### config.mk
export PLATFORM = asap7
export DESIGN_NAME = drum_dot_ctrl_flat
export DESIGN_NICKNAME = d
export VERILOG_FILES = /design/src/rtl/drum_dot_ctrl_pkg.sv /design/src/rtl/drum_dot_ctrl_if.sv /design/src/rtl/drum_dot_ctrl_drum.sv /design/src/rtl/drum_dot_ctrl.sv /design/src/flat_wrapper.sv
export SDC_FILE = /design/constraint.sdc
export NUM_CORES = 2
export LEC_CHECK = 0
export BUFFER_PORTS_ARGS = -buffer_cell BUFx2_ASAP7_75t_R
export CAP_MARGIN = 20
export CELL_PAD_IN_SITES_DETAIL_PLACEMENT = 0
export CELL_PAD_IN_SITES_GLOBAL_PLACEMENT = 2
export CORE_MARGIN = 1.2
export CORE_UTILIZATION = 41
export CORNER = WC
export DETAILED_ROUTE_END_ITERATION = 16
export GPL_ROUTABILITY_DRIVEN = 0
export PLACE_DENSITY = 0.95
export SLEW_MARGIN = 0
export SYNTH_ARGS = -nofsm -noshare
export SYNTH_HDL_FRONTEND = slang
export SYNTH_SLANG_ARGS = --single-unit
export TNS_END_PERCENT = 50
### constraint.sdc
# times in ps, capacitances in fF
create_clock -name clk -period 3450 [get_ports clk]
set_input_delay 172.5 -clock clk [delete_from_list [all_inputs] [get_ports clk]]
set_output_delay 172.5 -clock clk [all_outputs]
set_load 5 [all_outputs]
### src/rtl/drum_dot_ctrl_pkg.sv
// Shared constants and FSM state type for the DRUM dot-product controller.
// DRUM keeps DRUM_K significant bits per operand; smaller values are exact.
package drum_pkg;

    localparam int DATA_W     = 16;
    localparam int LANES      = 8;
    localparam int DRUM_OUT_W = 35;
    localparam int DEF_ACC_W  = 43;
    localparam int DRUM_K     = 6;
    localparam int PROD_W     = 2 * DATA_W;

    typedef enum logic [1:0] {
        IDLE,
        RUN,
        DRAIN,
        DONE
    } state_t;

endpackage

### src/rtl/drum_dot_ctrl_if.sv
// Operand/result handshake bundle between the requester and the controller.
// master drives operands and consumes results; slave is the controller.
interface drum_dot_ctrl_if #(
    parameter int MAX_LEN_W = 8,
    parameter int ACC_W     = 43
) ();

    logic                        In_Start;
    logic [MAX_LEN_W-1:0]        In_Len;
    logic                        In_Valid;
    logic                        Out_Ready;
    logic [drum_pkg::DATA_W-1:0] In_IFM_1, In_IFM_2, In_IFM_3, In_IFM_4;
    logic [drum_pkg::DATA_W-1:0] In_IFM_5, In_IFM_6, In_IFM_7, In_IFM_8;
    logic [drum_pkg::DATA_W-1:0] In_Weight_1, In_Weight_2;
    logic [drum_pkg::DATA_W-1:0] In_Weight_3, In_Weight_4;
    logic [drum_pkg::DATA_W-1:0] In_Weight_5, In_Weight_6;
    logic [drum_pkg::DATA_W-1:0] In_Weight_7, In_Weight_8;
    logic                        Out_Busy;
    logic                        Out_Valid;
    logic                        In_Ready;
    logic [ACC_W-1:0]            Out_Result;

    modport master (
        output In_Start, In_Len, In_Valid, In_Ready,
        output In_IFM_1, In_IFM_2, In_IFM_3, In_IFM_4,
        output In_IFM_5, In_IFM_6, In_IFM_7, In_IFM_8,
        output In_Weight_1, In_Weight_2, In_Weight_3, In_Weight_4,
        output In_Weight_5, In_Weight_6, In_Weight_7, In_Weight_8,
        input  Out_Ready, Out_Busy, Out_Valid, Out_Result
    );

    modport slave (
        input  In_Start, In_Len, In_Valid, In_Ready,
        input  In_IFM_1, In_IFM_2, In_IFM_3, In_IFM_4,
        input  In_IFM_5, In_IFM_6, In_IFM_7, In_IFM_8,
        input  In_Weight_1, In_Weight_2, In_Weight_3, In_Weight_4,
        input  In_Weight_5, In_Weight_6, In_Weight_7, In_Weight_8,
        output Out_Ready, Out_Busy, Out_Valid, Out_Result
    );

endinterface

### src/rtl/drum_dot_ctrl_drum.sv
// Combinational 8-lane DRUM approximate dot product.
// Each operand keeps DRUM_K bits from its leading one, LSB forced to 1.
module drum_dot_ctrl_drum
    import drum_pkg::*;
(
    input  logic [LANES-1:0][DATA_W-1:0] i_ifm,
    input  logic [LANES-1:0][DATA_W-1:0] i_wgt,
    output logic [DRUM_OUT_W-1:0]        o_dot
);

    function automatic logic [4:0] f_shift(input logic [DATA_W-1:0] a);
        logic [4:0] p;
        p = '0;
        for (int i = 0; i < DATA_W; i++)
            if (a[i]) p = 5'(i);
        return (p < 5'(DRUM_K)) ? 5'd0 : p - 5'(DRUM_K - 1);
    endfunction

    function automatic logic [DRUM_K-1:0] f_mant(
        input logic [DATA_W-1:0] a,
        input logic [4:0]        sh
    );
        logic [DATA_W-1:0] t;
        t = a >> sh;
        if (sh == 5'd0)
            return t[DRUM_K-1:0];
        return t[DRUM_K-1:0] | DRUM_K'(1);
    endfunction

    function automatic logic [PROD_W-1:0] f_prod(
        input logic [DATA_W-1:0] a,
        input logic [DATA_W-1:0] b
    );
        logic [4:0]        sa, sb;
        logic [PROD_W-1:0] ma, mb;
        sa = f_shift(a);
        sb = f_shift(b);
        ma = PROD_W'(f_mant(a, sa));
        mb = PROD_W'(f_mant(b, sb));
        return (ma * mb) << (sa + sb);
    endfunction

    // Sum of the eight approximate lane products
    always_comb begin
        o_dot = '0;
        for (int l = 0; l < LANES; l++)
            o_dot = o_dot + DRUM_OUT_W'(f_prod(i_ifm[l], i_wgt[l]));
    end

endmodule

### src/rtl/drum_dot_ctrl.sv
// Sequences operand groups through the DRUM unit and accumulates the result.
// Operands are registered; their DRUM sum is accumulated one cycle later.
module drum_dot_ctrl
    import drum_pkg::*;
#(
    parameter int MAX_LEN_W = 8,
    parameter int ACC_W     = DEF_ACC_W
) (
    input  logic           clk,
    input  logic           rst,
    drum_dot_ctrl_if.slave bus
);

    state_t                        r_state;
    logic [MAX_LEN_W-1:0]          r_len;
    logic [MAX_LEN_W-1:0]          r_cnt;
    logic [ACC_W-1:0]              r_acc;
    logic                          r_op_vld;
    logic                          r_ready;
    logic                          r_busy;
    logic                          r_valid;
    logic [LANES-1:0][DATA_W-1:0]  r_ifm;
    logic [LANES-1:0][DATA_W-1:0]  r_wgt;
    logic [LANES-1:0][DATA_W-1:0]  w_ifm;
    logic [LANES-1:0][DATA_W-1:0]  w_wgt;
    logic [DRUM_OUT_W-1:0]         w_dot;
    logic                          w_last;

    assign w_ifm = {bus.In_IFM_8, bus.In_IFM_7, bus.In_IFM_6,
                    bus.In_IFM_5, bus.In_IFM_4, bus.In_IFM_3,
                    bus.In_IFM_2, bus.In_IFM_1};
    assign w_wgt = {bus.In_Weight_8, bus.In_Weight_7,
                    bus.In_Weight_6, bus.In_Weight_5,
                    bus.In_Weight_4, bus.In_Weight_3,
                    bus.In_Weight_2, bus.In_Weight_1};

    assign w_last = (r_cnt == r_len - MAX_LEN_W'(1));

    drum_dot_ctrl_drum DRUM_example (
        .i_ifm (r_ifm),
        .i_wgt (r_wgt),
        .o_dot (w_dot)
    );

    assign bus.Out_Ready  = r_ready;
    assign bus.Out_Busy   = r_busy;
    assign bus.Out_Valid  = r_valid;
    assign bus.Out_Result = r_acc;

    // Controller FSM with registered handshake outputs and accumulator
    always_ff @(posedge clk or posedge rst) begin
        if (rst) begin
            r_state  <= IDLE;
            r_len    <= '0;
            r_cnt    <= '0;
            r_acc    <= '0;
            r_op_vld <= 1'b0;
            r_ready  <= 1'b0;
            r_busy   <= 1'b0;
            r_valid  <= 1'b0;
            r_ifm    <= '0;
            r_wgt    <= '0;
        end else begin
            r_op_vld <= 1'b0;
            if (r_op_vld)
                r_acc <= r_acc + ACC_W'(w_dot);
            unique case (r_state)
                IDLE: begin
                    if (bus.In_Start) begin
                        r_len  <= bus.In_Len;
                        r_cnt  <= '0;
                        r_acc  <= '0;
                        r_busy <= 1'b1;
                        if (bus.In_Len != '0) begin
                            r_state <= RUN;
                            r_ready <= 1'b1;
                        end else begin
                            r_state <= DONE;
                            r_valid <= 1'b1;
                        end
                    end
                end
                RUN: begin
                    if (bus.In_Valid) begin
                        r_ifm    <= w_ifm;
                        r_wgt    <= w_wgt;
                        r_op_vld <= 1'b1;
                        r_cnt    <= r_cnt + MAX_LEN_W'(1);
                        if (w_last) begin
                            r_state <= DRAIN;
                            r_ready <= 1'b0;
                        end
                    end
                end
                DRAIN: begin
                    r_state <= DONE;
                    r_valid <= 1'b1;
                end
                DONE: begin
                    if (bus.In_Ready) begin
                        r_state <= IDLE;
                        r_valid <= 1'b0;
                        r_busy  <= 1'b0;
                    end
                end
            endcase
        end
    end

endmodule

### src/flat_wrapper.sv
// flat-port wrapper written by rule: the top's interface ports become plain ports
module drum_dot_ctrl_flat import drum_pkg::*;
#(
    parameter int MAX_LEN_W = 8,
    parameter int ACC_W     = DEF_ACC_W
)
  (clk, rst, bus_In_Start, bus_In_Len, bus_In_Valid, bus_In_Ready, bus_In_IFM_1, bus_In_IFM_2, bus_In_IFM_3, bus_In_IFM_4, bus_In_IFM_5, bus_In_IFM_6, bus_In_IFM_7, bus_In_IFM_8, bus_In_Weight_1, bus_In_Weight_2, bus_In_Weight_3, bus_In_Weight_4, bus_In_Weight_5, bus_In_Weight_6, bus_In_Weight_7, bus_In_Weight_8, bus_Out_Ready, bus_Out_Busy, bus_Out_Valid, bus_Out_Result);
  drum_dot_ctrl_if #(.MAX_LEN_W(MAX_LEN_W), .ACC_W(ACC_W)) bus_i ();
  input  logic clk;
  input  logic rst;
  input wire logic [$bits(bus_i.In_Start)-1:0] bus_In_Start;
  input wire logic [$bits(bus_i.In_Len)-1:0] bus_In_Len;
  input wire logic [$bits(bus_i.In_Valid)-1:0] bus_In_Valid;
  input wire logic [$bits(bus_i.In_Ready)-1:0] bus_In_Ready;
  input wire logic [$bits(bus_i.In_IFM_1)-1:0] bus_In_IFM_1;
  input wire logic [$bits(bus_i.In_IFM_2)-1:0] bus_In_IFM_2;
  input wire logic [$bits(bus_i.In_IFM_3)-1:0] bus_In_IFM_3;
  input wire logic [$bits(bus_i.In_IFM_4)-1:0] bus_In_IFM_4;
  input wire logic [$bits(bus_i.In_IFM_5)-1:0] bus_In_IFM_5;
  input wire logic [$bits(bus_i.In_IFM_6)-1:0] bus_In_IFM_6;
  input wire logic [$bits(bus_i.In_IFM_7)-1:0] bus_In_IFM_7;
  input wire logic [$bits(bus_i.In_IFM_8)-1:0] bus_In_IFM_8;
  input wire logic [$bits(bus_i.In_Weight_1)-1:0] bus_In_Weight_1;
  input wire logic [$bits(bus_i.In_Weight_2)-1:0] bus_In_Weight_2;
  input wire logic [$bits(bus_i.In_Weight_3)-1:0] bus_In_Weight_3;
  input wire logic [$bits(bus_i.In_Weight_4)-1:0] bus_In_Weight_4;
  input wire logic [$bits(bus_i.In_Weight_5)-1:0] bus_In_Weight_5;
  input wire logic [$bits(bus_i.In_Weight_6)-1:0] bus_In_Weight_6;
  input wire logic [$bits(bus_i.In_Weight_7)-1:0] bus_In_Weight_7;
  input wire logic [$bits(bus_i.In_Weight_8)-1:0] bus_In_Weight_8;
  output wire logic [$bits(bus_i.Out_Ready)-1:0] bus_Out_Ready;
  output wire logic [$bits(bus_i.Out_Busy)-1:0] bus_Out_Busy;
  output wire logic [$bits(bus_i.Out_Valid)-1:0] bus_Out_Valid;
  output wire logic [$bits(bus_i.Out_Result)-1:0] bus_Out_Result;
  assign bus_i.In_Start = bus_In_Start;
  assign bus_i.In_Len = bus_In_Len;
  assign bus_i.In_Valid = bus_In_Valid;
  assign bus_i.In_Ready = bus_In_Ready;
  assign bus_i.In_IFM_1 = bus_In_IFM_1;
  assign bus_i.In_IFM_2 = bus_In_IFM_2;
  assign bus_i.In_IFM_3 = bus_In_IFM_3;
  assign bus_i.In_IFM_4 = bus_In_IFM_4;
  assign bus_i.In_IFM_5 = bus_In_IFM_5;
  assign bus_i.In_IFM_6 = bus_In_IFM_6;
  assign bus_i.In_IFM_7 = bus_In_IFM_7;
  assign bus_i.In_IFM_8 = bus_In_IFM_8;
  assign bus_i.In_Weight_1 = bus_In_Weight_1;
  assign bus_i.In_Weight_2 = bus_In_Weight_2;
  assign bus_i.In_Weight_3 = bus_In_Weight_3;
  assign bus_i.In_Weight_4 = bus_In_Weight_4;
  assign bus_i.In_Weight_5 = bus_In_Weight_5;
  assign bus_i.In_Weight_6 = bus_In_Weight_6;
  assign bus_i.In_Weight_7 = bus_In_Weight_7;
  assign bus_i.In_Weight_8 = bus_In_Weight_8;
  assign bus_Out_Ready = bus_i.Out_Ready;
  assign bus_Out_Busy = bus_i.Out_Busy;
  assign bus_Out_Valid = bus_i.Out_Valid;
  assign bus_Out_Result = bus_i.Out_Result;
  drum_dot_ctrl #(.MAX_LEN_W(MAX_LEN_W), .ACC_W(ACC_W)) u_core (.clk(clk), .rst(rst), .bus(bus_i));
endmodule
==> summary.md <==
| Metric | Value |
|---|---|
| Post-layout min period | approximately 3000 ps |
| Final setup TNS | 0 ps |
| # rows | 156 |
| Main synth FF type | DFFASRHQNx1 |
| CP max stage cell | FAx1 |
| Antenna Cells | 0 |
| Vias in the first global route | 50500 |
| Crit path max-delay family | adder cells |
| Die X | around 45 um |
| Achievable Freq | around 0.33 GHz |
| Setup Crit Path Kind | register to register |
| Relative slew slack | between 10% and 20% |
| Final WS setup | approximately 450 ps |
| Critical Path End | u_core.bus.Out_Result[41] |
| Worst reg-to-reg setup slack | roughly 450 ps |
| Sequential Area | ~120 um^2 |
| Endpoints failing hold | 0 |
| Detailed Routing Iterations Pass 1 | 5 |
| CTS clock-pin slew for the worst setup and hold paths | 26 ps |
| Instance count on the critical path | 52 |
| Remaining DRCs | 0 |
| DIE AREA | ~2000 um^2 |
| Final slew viol count | 0 |
| Max FO, Critical Path | 16 |
| Most frequent cells in the layout | 767 x INVx1, 609 x OA21x2, 512 x NAND2x1, 471 x AND2x2, 443 x AO21x1 |
| Synth async-reset ratio | between 90% and 100% |
| Wire length on M2 | between 6000 and 7000 um |
| Cts repair resizes | 0 |
| Initial Util | 41.3% |
| DR vias | ~56000 |
| DR iter-0 viols | approximately 1600 |
| H-tree depth | 1 |
| Reg-to-Reg Start | u_core.r_ifm[99] |
| RSZ-0062 raised after global routing | no |
| Max Root-Sink Buffers | 3 |
| CP peak stage delay | approximately 150 ps |
| CTS Buf Count | 22 |
| Via density | 7.90 |
| Fillers | between 9000 and 10000 |
| Yosys top cell area share | 16.5% |
| Most common cell after layout, fill and taps aside | INVx1 |
| Global-route wire length before repair | about 27000 um |
| CTS tree | built |
| Synth area leader | DFFASRHQNx1 |
| Input/output buffers | roughly 310 |
| Netlist cell types | slightly above 50 |
| Sequential area share after synthesis | ~17% |
| Final hold slack | 58.3 ps |
| Worst path most repeated cell | FAx1 |
| Period utilization | a little under 90% |
| GRT Overall Usage | 10.1% |
| DR WL/cell | around 2.4 um |
| Multi-input logic area | roughly 550 um^2 |
| R2R Path End | u_core.bus.Out_Result[41] |
| Clock sink count | approximately 320 |
| Final setup fails | 0 |
| Setup crit start | u_core.r_ifm[99] |
| Syn Inst Count | approximately 6400 |
| MaxCap Viol Count | 0 |
| DP Worst Slack | 458 ps |
| Mapped cell area | ~740 um^2 |
| DRT antenna net count | 0 |
| Post-DP HPWL | ~14000 um |
| Crit path DAT | around 3100 ps |
| I/O pin cnt | around 320 |
| Avg Cell Area, Syn | approximately 0.12 um^2 |
| Hold buffer count at cts | 0 |
| Wire length on M4 | 1870 um |
| Root Buffer | BUFx8 |
| Total gr overflow | 0 |
| Final nets | around 7300 |
| Area delta synth->final | 4.66% |
| CP Launch Type | register |
| Synth Warn # | 1 |
| Worst EP required | around 3600 ps |
| Clock skew | 18.2 ps |
| Clock latency on the worst-skew pair | 147 ps |
| Hold Crit Class | input port to register |
| Share of cells above drive strength 1 | around two fifths |
| Worst reg2reg path depth | 52 |
| Largest cells by area after synthesis | DFFASRHQNx1 17%, FAx1 10%, OA21x2 8.4%, NAND2x1 6.1%, AND2x2 5.6% |
| Outcome | finished, final reports clean |
| Final WL | ~17000 um |
| Setup bufs post-CTS | 0 |
| Worst path buffer plus inverter count | 6 |
| CP Capture Type | register |
| WL M3 | 8350 um |
| Core Box Area | about 1800 um^2 |
| #FFs+latches synth | between 300 and 400 |
| Largest net degree at the start of global routing | 86 |
| Slew @ Worst Pin | around 280 ps |
| Die Y | between 40 and 50 um |
## per-layer routing
layer	vias to the layer above	GRT usage (%)	share of wire (%)
M7	-	0.0138	0.012
M6	2	0.0123	0.075
M5	12	1.49	2.2
M4	309	2.68	11
M3	3130	20.0	48
M2	31600	25.2	39
M1	21000	-	-
## cells in the mapped netlist, types with 39 or more instances
library cell    n
AND2x2        471
AND3x1        194
AND4x1         70
AO21x1        443
AO221x1        41
AO32x1         39
AOI211x1       55
AOI21x1       124
BUFx2         375
DFFASRHQNx1   321
FAx1          360
INVx1         769
MAJx2         135
NAND2x1       513
NOR2x1        354
OA211x2       230
OA21x2        609
OAI21x1       138
OR2x2         322
OR3x1         176
XNOR2x2       240
XOR2x2         80
## area by class of cell
cell class | instances | area share (%)
clock inverters | 11 | 0.223
inverters | 773 | 4.42
flip-flops and latches | 321 | 15.8
repair buffers | 367 | 3.55
well taps | 391 | 1.48
clock buffers | 29 | 1.03
multi-input cells | 4889 | 71.7
tie cells | 321 | 1.82
## logic make-up after synthesis
group / Yosys count / share of synthesized area (%)
and+or+nand+nor: 2216 / 27.1
AOI/OAI and AO/OA: 1856 / 28.4
buffers and inverters: 1157 / 8.46
adders and majority gates: 495 / 12.4
xor gates and xnor gates: 322 / 7.02
DFF: 321 / 16.5
other: 1 / 0.00595
## stage by stage
step / std cells / instance area [um^2] / utilization, %
final: 7102 / 770 / 43.2
after global routing: 7102 / 770 / 43.2
after global placement: 7062 / 760 / 42.7
after detailed placement: 7062 / 760 / 42.7
after CTS: 7102 / 770 / 43.2
after floorplan: 6688 / 750 / -
## sequential cells by signal, summed over array words and instances, names as in the netlist
signal                 count
u_core.r_ifm             128
u_core.r_wgt             128
u_core.bus.Out_Result     43
u_core.r_cnt               8
u_core.r_len               8
u_core.r_state             2
u_core.bus.Out_Busy        1
u_core.bus.Out_Ready       1
u_core.bus.Out_Valid       1
u_core.r_op_vld            1
## how the worst min path moves through the flow
stage | to | cells after the start | from
after global placement | u_core.bus.Out_Result[27] | 2 | u_core.bus.Out_Result[27]
final | u_core.r_wgt[112] | 2 | bus_In_Weight_8[0]
after floorplan | u_core.r_ifm[0] | 2 | u_core.r_ifm[0]
after CTS | u_core.r_wgt[70] | 2 | bus_In_Weight_5[6]
after detailed placement | u_core.bus.Out_Result[27] | 2 | u_core.bus.Out_Result[27]
after global routing | u_core.r_wgt[124] | 2 | bus_In_Weight_8[12]
Power is left out: the tool's default activity adds up to more than one toggle a clock period on the data nets, which glitch-free logic cannot reach.
